**config.mk**
```make
export PLATFORM = asap7
export DESIGN_NAME = conv_window_buffer
export DESIGN_NICKNAME = d
export VERILOG_FILES = /design/src/rtl/conv_window_buffer.sv
export SDC_FILE = /design/constraint.sdc
export NUM_CORES = 1
export LEC_CHECK = 0
export ABC_AREA = 1
export BUFFER_PORTS_ARGS = -buffer_cell BUFx2_ASAP7_75t_R
export CELL_PAD_IN_SITES_DETAIL_PLACEMENT = 0
export CELL_PAD_IN_SITES_GLOBAL_PLACEMENT = 1
export CORE_MARGIN = 1
export CORE_UTILIZATION = 43
export CORNER = WC
export DETAILED_ROUTE_END_ITERATION = 7
export PLACE_DENSITY = 0.78
export SLEW_MARGIN = 25
export SYNTH_ARGS = -nofsm -noshare
export SYNTH_HDL_FRONTEND = slang
export SYNTH_SLANG_ARGS = --single-unit
```
**constraint.sdc**
```tcl
# times in ps, capacitances in fF
create_clock -name clk -period 300 [get_ports clk]
set_input_delay 45 -clock clk [delete_from_list [all_inputs] [get_ports clk]]
set_output_delay 45 -clock clk [all_outputs]
set_load 10 [all_outputs]
```
**src/rtl/conv_window_buffer.sv**
```systemverilog
// Streaming K x K sliding-window generator with K-1 chained line buffers.
// Optional macro CONV_WINDOW_STRIDE2_EN restricts emission to even-aligned window origins.
module conv_window_buffer #(
  parameter int IMG_WIDTH  = 8,
  parameter int IMG_HEIGHT = 8,
  parameter int K          = 3,
  parameter int D_WIDTH    = 8
) (
  input  logic                   clk,
  input  logic                   rst,
  input  logic                   in_valid,
  input  logic [D_WIDTH-1:0]     in_data,
  output logic                   out_valid,
  output logic [D_WIDTH*K*K:0]   window_data,
  output logic                   frame_done
);

  localparam int SIZE = K * K;
  localparam int NL   = K - 1;
  localparam int CW   = (IMG_WIDTH  > 1) ? $clog2(IMG_WIDTH)  : 1;
  localparam int RW   = (IMG_HEIGHT > 1) ? $clog2(IMG_HEIGHT) : 1;

  localparam logic [CW-1:0] COL_LAST = CW'(IMG_WIDTH - 1);
  localparam logic [RW-1:0] ROW_LAST = RW'(IMG_HEIGHT - 1);
  localparam logic [CW-1:0] COL_MIN  = CW'(K - 1);
  localparam logic [RW-1:0] ROW_MIN  = RW'(K - 1);

  logic [CW-1:0] col_q, col_d;
  logic [RW-1:0] row_q, row_d;

  logic [D_WIDTH-1:0] line_q [NL][IMG_WIDTH];
  logic [D_WIDTH-1:0] line_d [NL][IMG_WIDTH];
  logic [D_WIDTH-1:0] win_q  [K][K];
  logic [D_WIDTH-1:0] win_d  [K][K];

  logic                    out_valid_q, out_valid_d;
  logic                    frame_done_q, frame_done_d;
  logic [D_WIDTH*SIZE-1:0] window_q, window_d;

  logic last_col, last_row, emit;

  assign last_col = (col_q == COL_LAST);
  assign last_row = (row_q == ROW_LAST);

`ifdef CONV_WINDOW_STRIDE2_EN
  // Origin (row-K+1, col-K+1) is even exactly when the coordinate's LSB matches the LSB of K-1.
  localparam logic K1_PAR = 1'((K - 1) % 2);
  assign emit = (row_q >= ROW_MIN) && (col_q >= COL_MIN) &&
                (row_q[0] == K1_PAR) && (col_q[0] == K1_PAR);
`else
  assign emit = (row_q >= ROW_MIN) && (col_q >= COL_MIN);
`endif

  always_comb begin
    col_d        = col_q;
    row_d        = row_q;
    line_d       = line_q;
    win_d        = win_q;
    out_valid_d  = 1'b0;
    frame_done_d = 1'b0;
    window_d     = window_q;

    if (in_valid) begin
      for (int l = 0; l < NL; l++) begin
        for (int x = IMG_WIDTH - 1; x > 0; x--) begin
          line_d[l][x] = line_q[l][x-1];
        end
        line_d[l][0] = (l == 0) ? in_data : line_q[(l > 0) ? l - 1 : 0][IMG_WIDTH-1];
      end

      // Buffer L's tail is the pixel L+1 lines above, so window row r reads buffer K-2-r.
      for (int r = 0; r < K; r++) begin
        for (int c = 0; c < K - 1; c++) begin
          win_d[r][c] = win_q[r][c+1];
        end
      end
      for (int r = 0; r < K - 1; r++) begin
        win_d[r][K-1] = line_q[K-2-r][IMG_WIDTH-1];
      end
      win_d[K-1][K-1] = in_data;

      if (last_col) begin
        col_d = '0;
        row_d = last_row ? '0 : row_q + RW'(1);
      end else begin
        col_d = col_q + CW'(1);
      end

      out_valid_d  = emit;
      frame_done_d = last_col && last_row;

      if (emit) begin
        for (int r = 0; r < K; r++) begin
          for (int c = 0; c < K; c++) begin
            window_d[D_WIDTH*(r*K+c) +: D_WIDTH] = win_d[r][c];
          end
        end
      end
    end
  end

  always_ff @(posedge clk) begin
    if (rst) begin
      col_q        <= '0;
      row_q        <= '0;
      out_valid_q  <= 1'b0;
      frame_done_q <= 1'b0;
      window_q     <= '0;
      for (int l = 0; l < NL; l++) begin
        for (int x = 0; x < IMG_WIDTH; x++) begin
          line_q[l][x] <= '0;
        end
      end
      for (int r = 0; r < K; r++) begin
        for (int c = 0; c < K; c++) begin
          win_q[r][c] <= '0;
        end
      end
    end else begin
      col_q        <= col_d;
      row_q        <= row_d;
      out_valid_q  <= out_valid_d;
      frame_done_q <= frame_done_d;
      window_q     <= window_d;
      line_q       <= line_d;
      win_q        <= win_d;
    end
  end

  assign out_valid   = out_valid_q;
  assign frame_done  = frame_done_q;
  assign window_data = {1'b0, window_q};

endmodule

```
==> metrics.log, run 1 <==
[metrics] result of the run: finished with violations
[metrics] violated checks: setup timing
[metrics] residual overflow from global routing: 0
[metrics] count of distinct cell types in the synthesized netlist: 19
[metrics] Via-to-Cell Ratio: 6.40
[metrics] largest stage delay on the critical path: 88 ps
[metrics] Cell Rows: 64
[metrics] end point of the critical path: window_data[40]
[metrics] most used cells in the layout excluding fill and tap cells: 224 x DFFHQNx1_ASAP7_75t_R, 142 x INVx1_ASAP7_75t_R, 100 x AOI21x1_ASAP7_75t_R, 100 x BUFx6f_ASAP7_75t_R, 97 x AO21x1_ASAP7_75t_R
[metrics] area of the multi-input gates: 55.2 sq um
[metrics] DRT Pass-1 Iters: 4
[metrics] pwr dens: 8930 nW/um^2
[metrics] maximum VDD drop: 0.00358 V
[metrics] Min Clock Period, post-route: 342 ps
[metrics] area fraction in compound gates after synthesis: 29.3%
[metrics] classification of the worst setup path: reg2out
[metrics] total wirelength of the detailed-routed design: 2250 um
[metrics] type of element launching the critical path: flop
[metrics] starting DRC count in detailed routing: 159
[metrics] TritonCTS Buffers: 28
[metrics] RD Place Congestion: 0.522
[metrics] CTS tree: done
[metrics] Achievable Freq: 2930 MHz
[metrics] overall power: 1.46 mW
[metrics] post-synthesis average cell area: 0.135 sq um
[metrics] arrival time at the worst endpoint: 297 ps
[metrics] remaining antenna violation count after routing: 0
[metrics] Root Buffer Master: BUFx4_ASAP7_75t_R
[metrics] HPWL after DPL: 1340 um
[metrics] setup slack of the worst register-to-register path: -25 ps
[metrics] final period utilization: 114%
[metrics] Buf/Inv on CP: 2
[metrics] crit path cell chain: INVx1, BUFx6f
[metrics] pin slew with the least headroom to its limit: 213 ps
[metrics] top-level I/O count: 86
[metrics] Hold Violations, Final: 0
[metrics] area taken by flip-flops and latches: 65.3 sq um
[metrics] reg-to-reg critical path endpoint: window_q[25]
[metrics] setup ws final: -41.6 ps
[metrics] XOR/XNOR Fraction of Synth Area: 0.243%
[metrics] via count: 8134
[metrics] max-slew violations: 0
[metrics] cell type group with the largest total delay on the critical path: flip-flops
[metrics] yosys synthesis warning count: 1
[metrics] Synth area leader: DFFHQNx1_ASAP7_75t_R
[metrics] share of the synthesized area in the top cell type: 49.5%
[metrics] final setup TNS: -3226 ps
[metrics] worst min-delay path class: in2reg
[metrics] worst setup skew after layout: 10.7 ps
[metrics] area delta synth->final: 23.7%
[metrics] Final Net Count: 1135
[metrics] global-route usage over all layers: 6.86%
[metrics] leakage: 2510 nW
[metrics] effective utilization at floorplan: 43.8%
[metrics] DIE HEIGHT: 19.5 um
[metrics] required time worst endpoint: 255 ps
[metrics] cell types with the largest area share after synthesis: DFFHQNx1_ASAP7_75t_R 50%, AOI21x1_ASAP7_75t_R 8.8%, OA21x2_ASAP7_75t_R 7.4%
[metrics] number of global-route vias before repair: 7568
[metrics] Worst path depth: 2
[metrics] largest family of logic cells by synthesized area: compound AO/OA/AOI/OAI gates
[metrics] Wirelength per Cell: 1.77 um
[metrics] total of fill cells in the finished design: 1501
[metrics] simple-gate portion of the synthesized area: 10.9%
[metrics] highest net fanout along the worst path: 2
[metrics] H-tree Lvls: 1
[metrics] area share of fa/ha/maj cells after synthesis: 0%
[metrics] most common library cell in the layout ignoring fill and taps: DFFHQNx1_ASAP7_75t_R
[metrics] clk sink count: 224
[metrics] Setup crit start: window_q[40]
[metrics] x dimension of the die: 19.5 um
[metrics] maximum number of buffers from clock root to sink: 3
[metrics] flops & latches, synth: 224
[metrics] insertion delay to the later sink of the worst-skew pair: 144 ps
[metrics] sequential fraction of the synthesis area: 49.5%
[metrics] share of layout cells above drive strength 1: 36.4%
[metrics] Slew Limit Headroom: 33.3%
[metrics] number of endpoints failing setup at the final stage: 135
[metrics] Post-Synthesis Net Count: 986
[metrics] register clock-pin slew on the reported worst setup and hold paths: 23 ps
[metrics] r2r startpoint: col_q[2]
[metrics] CP Capture Type: output port
[metrics] DIE AREA: 381 sq um
[metrics] Port-buffer cells: 84
[metrics] Antenna Diode Count: 0
[metrics] global-route wire length before repair: 3570 um
[metrics] pin count of the biggest net entering global routing: 103
[metrics] crit path max-delay cell type: DFFHQNx1_ASAP7_75t_R
[metrics] Core ar.: 301 sq um
[metrics] total standard cell area after synthesis: 132 sq um
[metrics] DRC violations left: 0
[metrics] maximum capacitance violations: 0
[metrics] post-synthesis instance total: 975
[metrics] unrepaired setup endpoints after global routing: yes
[metrics] worst-case reg-to-reg path depth: 7
## worst min-delay path by stage
stage / depth (start not counted) / end / startpoint
floorplan: 2 / window_q[71] / in_data[7]
global placement: 1 / line_q[14] / line_q[22]
detailed placement: 1 / line_q[35] / line_q[43]
CTS: 6 / window_q[70] / in_data[6]
global route: 6 / window_q[66] / in_data[2]
finish: 6 / window_q[66] / in_data[2]
## state kept, by name (all words and copies together) (netlist names)
name	cells
window_q	72
win_q	48
frame_done	1
row_q	3
out_valid	1
line_q	96
col_q	3
## metal layers
layer | routed length [um] | share of wire, % | track usage, % | vias to the layer above
M7 | 0 | 0 | 0 | -
M6 | 0 | 0 | 0 | 0
M5 | 59 | 2.6 | 1.53 | 2
M4 | 140 | 6.2 | 1.98 | 85
M3 | 1070 | 48 | 13.3 | 255
M2 | 980 | 44 | 16.7 | 4400
M1 | - | - | - | 3392
## power by group
| group | internal [mW] | total (mW) | leakage, nW | switching [mW] |
|---|---|---|---|---|
| combinational | 0.0596 | 0.134 | 1780 | 0.0727 |
| clock | 0.336 | 0.578 | 128 | 0.241 |
| sequential | 0.729 | 0.746 | 601 | 0.0161 |
| total | 1.13 | 1.46 | 2510 | 0.330 |
## logic make-up after synthesis
kind of cell | after synthesis
compound gates | 368
flops | 224
buf+inv | 217
simple gates | 163
xor+xnor | 2
other cells | 1
## worst register-to-register path, stage by stage (launching register included)
cell	delay [ps]
DFFHQNx1_ASAP7_75t_R	83
NAND2x1_ASAP7_75t_R	35
NAND2x2_ASAP7_75t_R	30
BUFx6f_ASAP7_75t_R	44
BUFx6f_ASAP7_75t_R	32
BUFx12f_ASAP7_75t_R	26
AND2x2_ASAP7_75t_R	33
NOR2x1_ASAP7_75t_R	16
## repair_timing
action / in CTS / in global routing
setup buffers: 11 / 15
pin swaps: 2 / 6
cloned: 3 / 13
hold buffers: 27 / 0
hold endpoints to repair: 41 / 0
resized for setup: 237 / 84
endpoints found under the setup margin: 107 / 142
## cell usage after synthesis
cell / instances
DFFHQNx1_ASAP7_75t_R: 224
BUFx3_ASAP7_75t_R: 13
BUFx5_ASAP7_75t_R: 5
NOR3x1_ASAP7_75t_R: 1
NOR2x1_ASAP7_75t_R: 79
XOR2x2_ASAP7_75t_R: 2
AND2x2_ASAP7_75t_R: 73
AO21x1_ASAP7_75t_R: 97
INVx1_ASAP7_75t_R: 144
INVx2_ASAP7_75t_R: 1
TIELOx1_ASAP7_75t_R: 1
OA21x2_ASAP7_75t_R: 96
BUFx2_ASAP7_75t_R: 48
NAND2x1_ASAP7_75t_R: 7
AOI21x1_ASAP7_75t_R: 100
NAND2x2_ASAP7_75t_R: 1
AND3x1_ASAP7_75t_R: 2
OAI21x1_ASAP7_75t_R: 75
BUFx12f_ASAP7_75t_R: 6
## layout make-up
| type | count | share of cell area, % |
|---|---|---|
| clock buffers | 48 | 4.31 |
| repair buffers | 191 | 15.5 |
| multi-input cells | 533 | 33.8 |
| well taps | 128 | 2.29 |
| flip-flops and latches | 224 | 40.0 |
| tie cells | 1 | 0.0268 |
| inverters | 145 | 3.97 |
| clock inverters | 1 | 0.0447 |
## through the flow
stage	hold WS [ps]	instance area (sq um)	worst slack [ps]	instances	utilization [%]
6_report	13.7	163	-41.6	1271	54.1
5_1_grt	2.65	163	-58.2	1271	54.1
4_1_cts	9.11	156	-44.7	1244	51.8
3_5_place_dp	74.6	140	-5.50	1154	46.4
3_3_place_gp	73.4	140	-4.21	1154	46.4
2_1_floorplan	55.6	132	2.51	975	-
Note: power is estimated with default switching activity, not from simulation.
==> run 2: changes to the inputs <==
clock period = 310 ps   (was 300 ps; I/O delays follow)
==> metrics.log, run 2 (synthesis results as in run 1) <==
[metrics] type of element launching the critical path: flop
[metrics] Root Buffer Master: BUFx4_ASAP7_75t_R
[metrics] remaining antenna violation count after routing: 0
[metrics] fin cells: 1260
[metrics] pin count of the biggest net entering global routing: 79
[metrics] residual overflow from global routing: 0
[metrics] global-route usage over all layers: 6.67%
[metrics] area delta synth->final: 19.6%
[metrics] largest stage delay on the critical path: 86 ps
[metrics] number of placed instances with taps included: 1153
[metrics] register clock-pin slew on the reported worst setup and hold paths: 24 ps
[metrics] x dimension of the die: 19.5 um
[metrics] cell type group with the largest total delay on the critical path: flip-flops
[metrics] setup ws final: -27.3 ps
[metrics] area of the multi-input gates: 53.7 sq um
[metrics] final period utilization: 109%
[metrics] effective utilization at floorplan: 43.8%
[metrics] TritonCTS Buffers: 27
[metrics] registers with the most flip-flops: line_q x96, window_q x72, win_q x48
[metrics] worst min-delay path class: in2reg
[metrics] result of the run: finished with violations
[metrics] H-tree Lvls: 1
[metrics] area taken by flip-flops and latches: 65.3 sq um
[metrics] most common library cell in the layout ignoring fill and taps: DFFHQNx1_ASAP7_75t_R
[metrics] worst setup skew after layout: 10.7 ps
[metrics] DRC violations left: 0
[metrics] maximum VDD drop: 0.00250 V
[metrics] number of endpoints failing setup at the final stage: 148
[metrics] top register by number of flip-flops: line_q
[metrics] arrival time at the worst endpoint: 291 ps
[metrics] max FFs per register: 96
[metrics] classification of the worst setup path: reg2out
[metrics] total wirelength of the detailed-routed design: 2150 um
[metrics] global-route wire length before repair: 3500 um
[metrics] leakage: 2330 nW
[metrics] CTS tree: done
[metrics] share of layout cells above drive strength 1: 35.8%
[metrics] RD Place Congestion: 0.521
[metrics] Achievable Freq: 2960 MHz
[metrics] clk sink count: 224
[metrics] required time worst endpoint: 264 ps
[metrics] insertion delay to the later sink of the worst-skew pair: 140 ps
[metrics] violated checks: setup timing
[metrics] DRT Pass-1 Iters: 4
[metrics] number of global-route vias before repair: 7535
[metrics] highest net fanout along the worst path: 2
[metrics] maximum number of buffers from clock root to sink: 3
[metrics] Antenna Diode Count: 0
[metrics] crit path cell chain: INVx1, BUFx6f
[metrics] pwr dens: 8650 nW/um^2
[metrics] Via-to-Cell Ratio: 6.34
[metrics] Final Net Count: 1126
[metrics] DIE AREA: 381 sq um
[metrics] Min Clock Period, post-route: 337 ps
[metrics] HPWL after DPL: 1340 um
[metrics] pin slew with the least headroom to its limit: 191 ps
[metrics] max-slew violations: 0
[metrics] CP Capture Type: output port
[metrics] starting DRC count in detailed routing: 143
[metrics] DIE HEIGHT: 19.5 um
[metrics] Hold Violations, Final: 0
[metrics] most used cells in the layout excluding fill and tap cells: 224 x DFFHQNx1_ASAP7_75t_R, 143 x INVx1_ASAP7_75t_R, 100 x AOI21x1_ASAP7_75t_R, 98 x BUFx6f_ASAP7_75t_R, 97 x AO21x1_ASAP7_75t_R
[metrics] top-level I/O count: 86
[metrics] overall power: 1.36 mW
[metrics] Cell Rows: 64
[metrics] maximum capacitance violations: 0
[metrics] Wirelength per Cell: 1.71 um
[metrics] Port-buffer cells: 84
[metrics] unrepaired setup endpoints after global routing: yes
[metrics] Slew Limit Headroom: 40.3%
[metrics] via count: 7985
[metrics] Core ar.: 301 sq um
[metrics] crit path max-delay cell type: DFFHQNx1_ASAP7_75t_R
[metrics] Buf/Inv on CP: 2
[metrics] total of fill cells in the finished design: 1481
==> run 2: cell count changes in the layout (fill, tap and decap cells not counted), sizes merged <==
cell and delta:
NAND2 +1, BUF -11, INV -1
==> run 2: worst reg2reg max path, stage by stage, from the launching register on <==
cell and delay [ps]:
DFFHQNx1_ASAP7_75t_R 86, AOI21x1_ASAP7_75t_R 29, BUFx3_ASAP7_75t_R 35, NAND2x2_ASAP7_75t_R 47
BUFx3_ASAP7_75t_R 47, BUFx6f_ASAP7_75t_R 30, OAI21x1_ASAP7_75t_R 18, NOR2x1_ASAP7_75t_R 19
==> run 2: layout make-up <==
class	count	share of cell area, %
multi-input combinational	534	34.1
tap	128	2.37
timing repair buffer	182	14.0
sequential	224	41.4
tie	1	0.0277
inverter	145	4.09
clock buffer	46	4.04
==> run 2: metrics by stage <==
| step | setup TNS (ps) | hold slack (ps) | worst slack [ps] | util, % | area, sq um |
|---|---|---|---|---|---|
| global route | -4584 | 4.03 | -43.2 | 52.3 | 158 |
| floorplan | 0 | 57.1 | 12.5 | - | 132 |
| CTS | -1860 | 8.77 | -31.8 | 51.1 | 154 |
| finish | -2269 | 11.5 | -27.3 | 52.3 | 158 |
| global placement | 0 | 73.5 | 5.34 | 46.2 | 139 |
| detailed placement | 0 | 74.6 | 5.06 | 46.2 | 139 |
==> run 2: final timing paths <==
path / start / endpoint / slack (ps) / cells after the start
hold / removal: rst / win_q[36] / 11 / 5
hold reg to reg: line_q[108] / line_q[100] / 64 / 1
setup reg to reg: row_q[1] / window_q[50] / -25 / 7
setup / recovery: window_q[29] / window_data[29] / -27 / 2
==> run 2: per-layer routing <==
metal	vias up	GRT usage [%]	wire (um)	share of wire, %
M3	242	13.1	1020	48
M2	4286	16.0	936	44
M6	0	0	0	0
M4	84	1.79	121	5.6
M1	3373	-	-	-
M5	0	1.68	68	3.2
M7	-	0	0	0
==> run 2: power breakdown <==
part	switching, mW	internal (mW)	total (mW)
sequential	0.0156	0.706	0.722
combinational	0.0702	0.0573	0.129
clock	0.222	0.291	0.513
total	0.308	1.05	1.36
==> run 2: timing repair <==
item,in CTS,in global routing
endpoints found under the setup margin,85,130
resized for setup,223,42
hold endpoints to repair,26,0
pin swaps,0,13
hold buffers,27,0
setup buffers,11,14
gates cloned,0,9
==> run 3: changes to the inputs <==
CORE_UTILIZATION = 35   (was 43)
PLACE_DENSITY = 0.66   (was 0.78)
==> metrics.log, run 3 (synthesis results as in run 1) <==
[metrics] Achievable Freq: 2870 MHz
[metrics] most common library cell in the layout ignoring fill and taps: DFFHQNx1_ASAP7_75t_R
[metrics] setup ws final: -38.2 ps
[metrics] top-level I/O count: 86
[metrics] area delta synth->final: 23.0%
[metrics] Min Clock Period, post-route: 348 ps
[metrics] startpoint of the tightest hold check path: in_valid
[metrics] most used cells in the layout excluding fill and tap cells: 224 x DFFHQNx1_ASAP7_75t_R, 143 x INVx1_ASAP7_75t_R, 100 x AOI21x1_ASAP7_75t_R, 97 x AO21x1_ASAP7_75t_R
[metrics] setup slack of the worst register-to-register path: -9 ps
[metrics] internal power: 1.09 mW
[metrics] leakage: 2460 nW
[metrics] Hold Crit Endpoint: line_q[7]
[metrics] Slew Limit Headroom: 63.1%
[metrics] worst-case reg-to-reg path depth: 7
[metrics] proportion of total power due to net switching: 22.7%
[metrics] Port-buffer cells: 84
[metrics] r2r startpoint: row_q[1]
[metrics] effective utilization at floorplan: 35.5%
[metrics] reg-to-reg critical path endpoint: window_q[59]
[metrics] DRC violations left: 0
[metrics] max FFs per register: 96
[metrics] clock network fraction of design power: 39.7%
[metrics] fin cells: 1284
[metrics] type of element launching the critical path: flop
[metrics] number of placed instances with taps included: 1168
[metrics] overall power: 1.41 mW
[metrics] max-slew violations: 0
[metrics] number of global-route vias before repair: 7538
[metrics] CP Capture Type: output port
[metrics] pin slew with the least headroom to its limit: 118 ps
[metrics] DRT Pass-1 Iters: 4
[metrics] Final Net Count: 1134
[metrics] DIE HEIGHT: 21.4 um
[metrics] Finished Cell Area: 162 sq um
[metrics] HPWL after DPL: 1430 um
[metrics] TritonCTS Buffers: 29
[metrics] Hold Violations, Final: 0
[metrics] unrepaired setup endpoints after global routing: yes
[metrics] highest net fanout along the worst path: 2
[metrics] total wirelength of the detailed-routed design: 2350 um
[metrics] Wirelength per Cell: 1.83 um
[metrics] classification of the worst setup path: reg2out
[metrics] Antenna Diode Count: 0
[metrics] Core ar.: 372 sq um
[metrics] register clock-pin slew on the reported worst setup and hold paths: 23 ps
[metrics] global-route usage over all layers: 5.95%
[metrics] final setup TNS: -2116 ps
[metrics] maximum number of buffers from clock root to sink: 3
[metrics] maximum VDD drop: 0.00298 V
[metrics] Worst Hold Depth: 5
[metrics] net switching power: 0.321 mW
[metrics] placed standard-cell area: 140 sq um
[metrics] pin count of the biggest net entering global routing: 89
[metrics] remaining antenna violation count after routing: 0
[metrics] final period utilization: 112%
[metrics] H-tree Lvls: 1
[metrics] share of layout cells above drive strength 1: 36.3%
[metrics] worst min-delay path class: in2reg
[metrics] required time worst endpoint: 264 ps
[metrics] via count: 8030
[metrics] registers with the most flip-flops: line_q x96, window_q x72, win_q x48
[metrics] maximum capacitance violations: 0
[metrics] starting DRC count in detailed routing: 195
[metrics] residual overflow from global routing: 0
[metrics] insertion delay to the later sink of the worst-skew pair: 144 ps
[metrics] clk sink count: 224
[metrics] register share of total power: 51.2%
[metrics] pwr dens: 8690 nW/um^2
[metrics] Cell Rows: 71
[metrics] CTS tree: done
[metrics] violated checks: setup timing
[metrics] DIE AREA: 459 sq um
[metrics] Via-to-Cell Ratio: 6.25
[metrics] Root Buffer Master: BUFx4_ASAP7_75t_R
[metrics] total of fill cells in the finished design: 1830
[metrics] top register by number of flip-flops: line_q
[metrics] RD Place Congestion: 0.527
[metrics] arrival time at the worst endpoint: 302 ps
[metrics] worst setup skew after layout: 12.3 ps
[metrics] result of the run: finished with violations
[metrics] share of total power in combinational logic: 9.2%
[metrics] x dimension of the die: 21.4 um
[metrics] number of endpoints failing setup at the final stage: 120
[metrics] global-route wire length before repair: 3680 um
[run 3: how the worst max path moves through the flow]
stage | from | depth (start not counted) | slack, ps | endpoint
CTS | window_q[30] | 2 | -47 | window_data[30]
global route | window_q[30] | 2 | -59 | window_data[30]
finish | window_q[30] | 2 | -38 | window_data[30]
floorplan | col_q[1] | 6 | 13 | window_q[61]
global placement | in_valid | 5 | 6 | win_q[59]
detailed placement | in_valid | 7 | 4 | window_q[4]
[run 3: per-layer routing]
metal	wire length, um	GRT usage [%]
M7	0	0
M6	0	0
M5	85	1.69
M4	123	1.59
M3	1100	11.2
M2	1040	14.6
[run 3: cell type report]
type	count	area, sq um	area share [%]
sequential	224	65.3	40.3
multi-input combinational	533	55.2	34.0
timing repair buffer	189	24.1	14.8
clock buffer	49	7.03	4.33
inverter	145	6.46	3.98
tap	142	4.14	2.55
clock inverter	1	0.0729	0.0449
tie	1	0.0437	0.0270
[run 3: power groups by stage]
| stage | Sequential (mW) | Clock [mW] | Combinational (mW) |
|---|---|---|---|
| after floorplan | 0.742 | 0 | 0.110 |
| after global routing | 0.723 | 0.596 | 0.137 |
| after CTS | 0.722 | 0.572 | 0.130 |
| final | 0.722 | 0.560 | 0.129 |
| after detailed placement | 0.744 | 0 | 0.124 |
| after global placement | 0.744 | 0 | 0.124 |
[run 3: per-stage QoR]
stage               utilization (%)  setup WS (ps)  hold slack (ps)
global placement               37.6           6.05             73.6
CTS                            41.7          -47.2             5.79
global route                   43.7          -59.0             2.70
floorplan                         -           12.5             57.1
detailed placement             37.6           3.79             74.5
finish                         43.7          -38.2             10.9
[run 3: what timing repair did]
action / 4_1_cts / 5_1_grt
hold buffers: 28 / 0
gates cloned: 0 / 8
endpoints found under the setup margin: 74 / 131
resized for setup: 222 / 88
hold endpoints to repair: 41 / 0
setup buffers: 10 / 19
pin swaps: 0 / 10
[run 3: worst max-delay path, stage by stage (launching register included)]
cell,delay [ps]
DFFHQNx1_ASAP7_75t_R,91
INVx1_ASAP7_75t_R,27
BUFx6f_ASAP7_75t_R,38
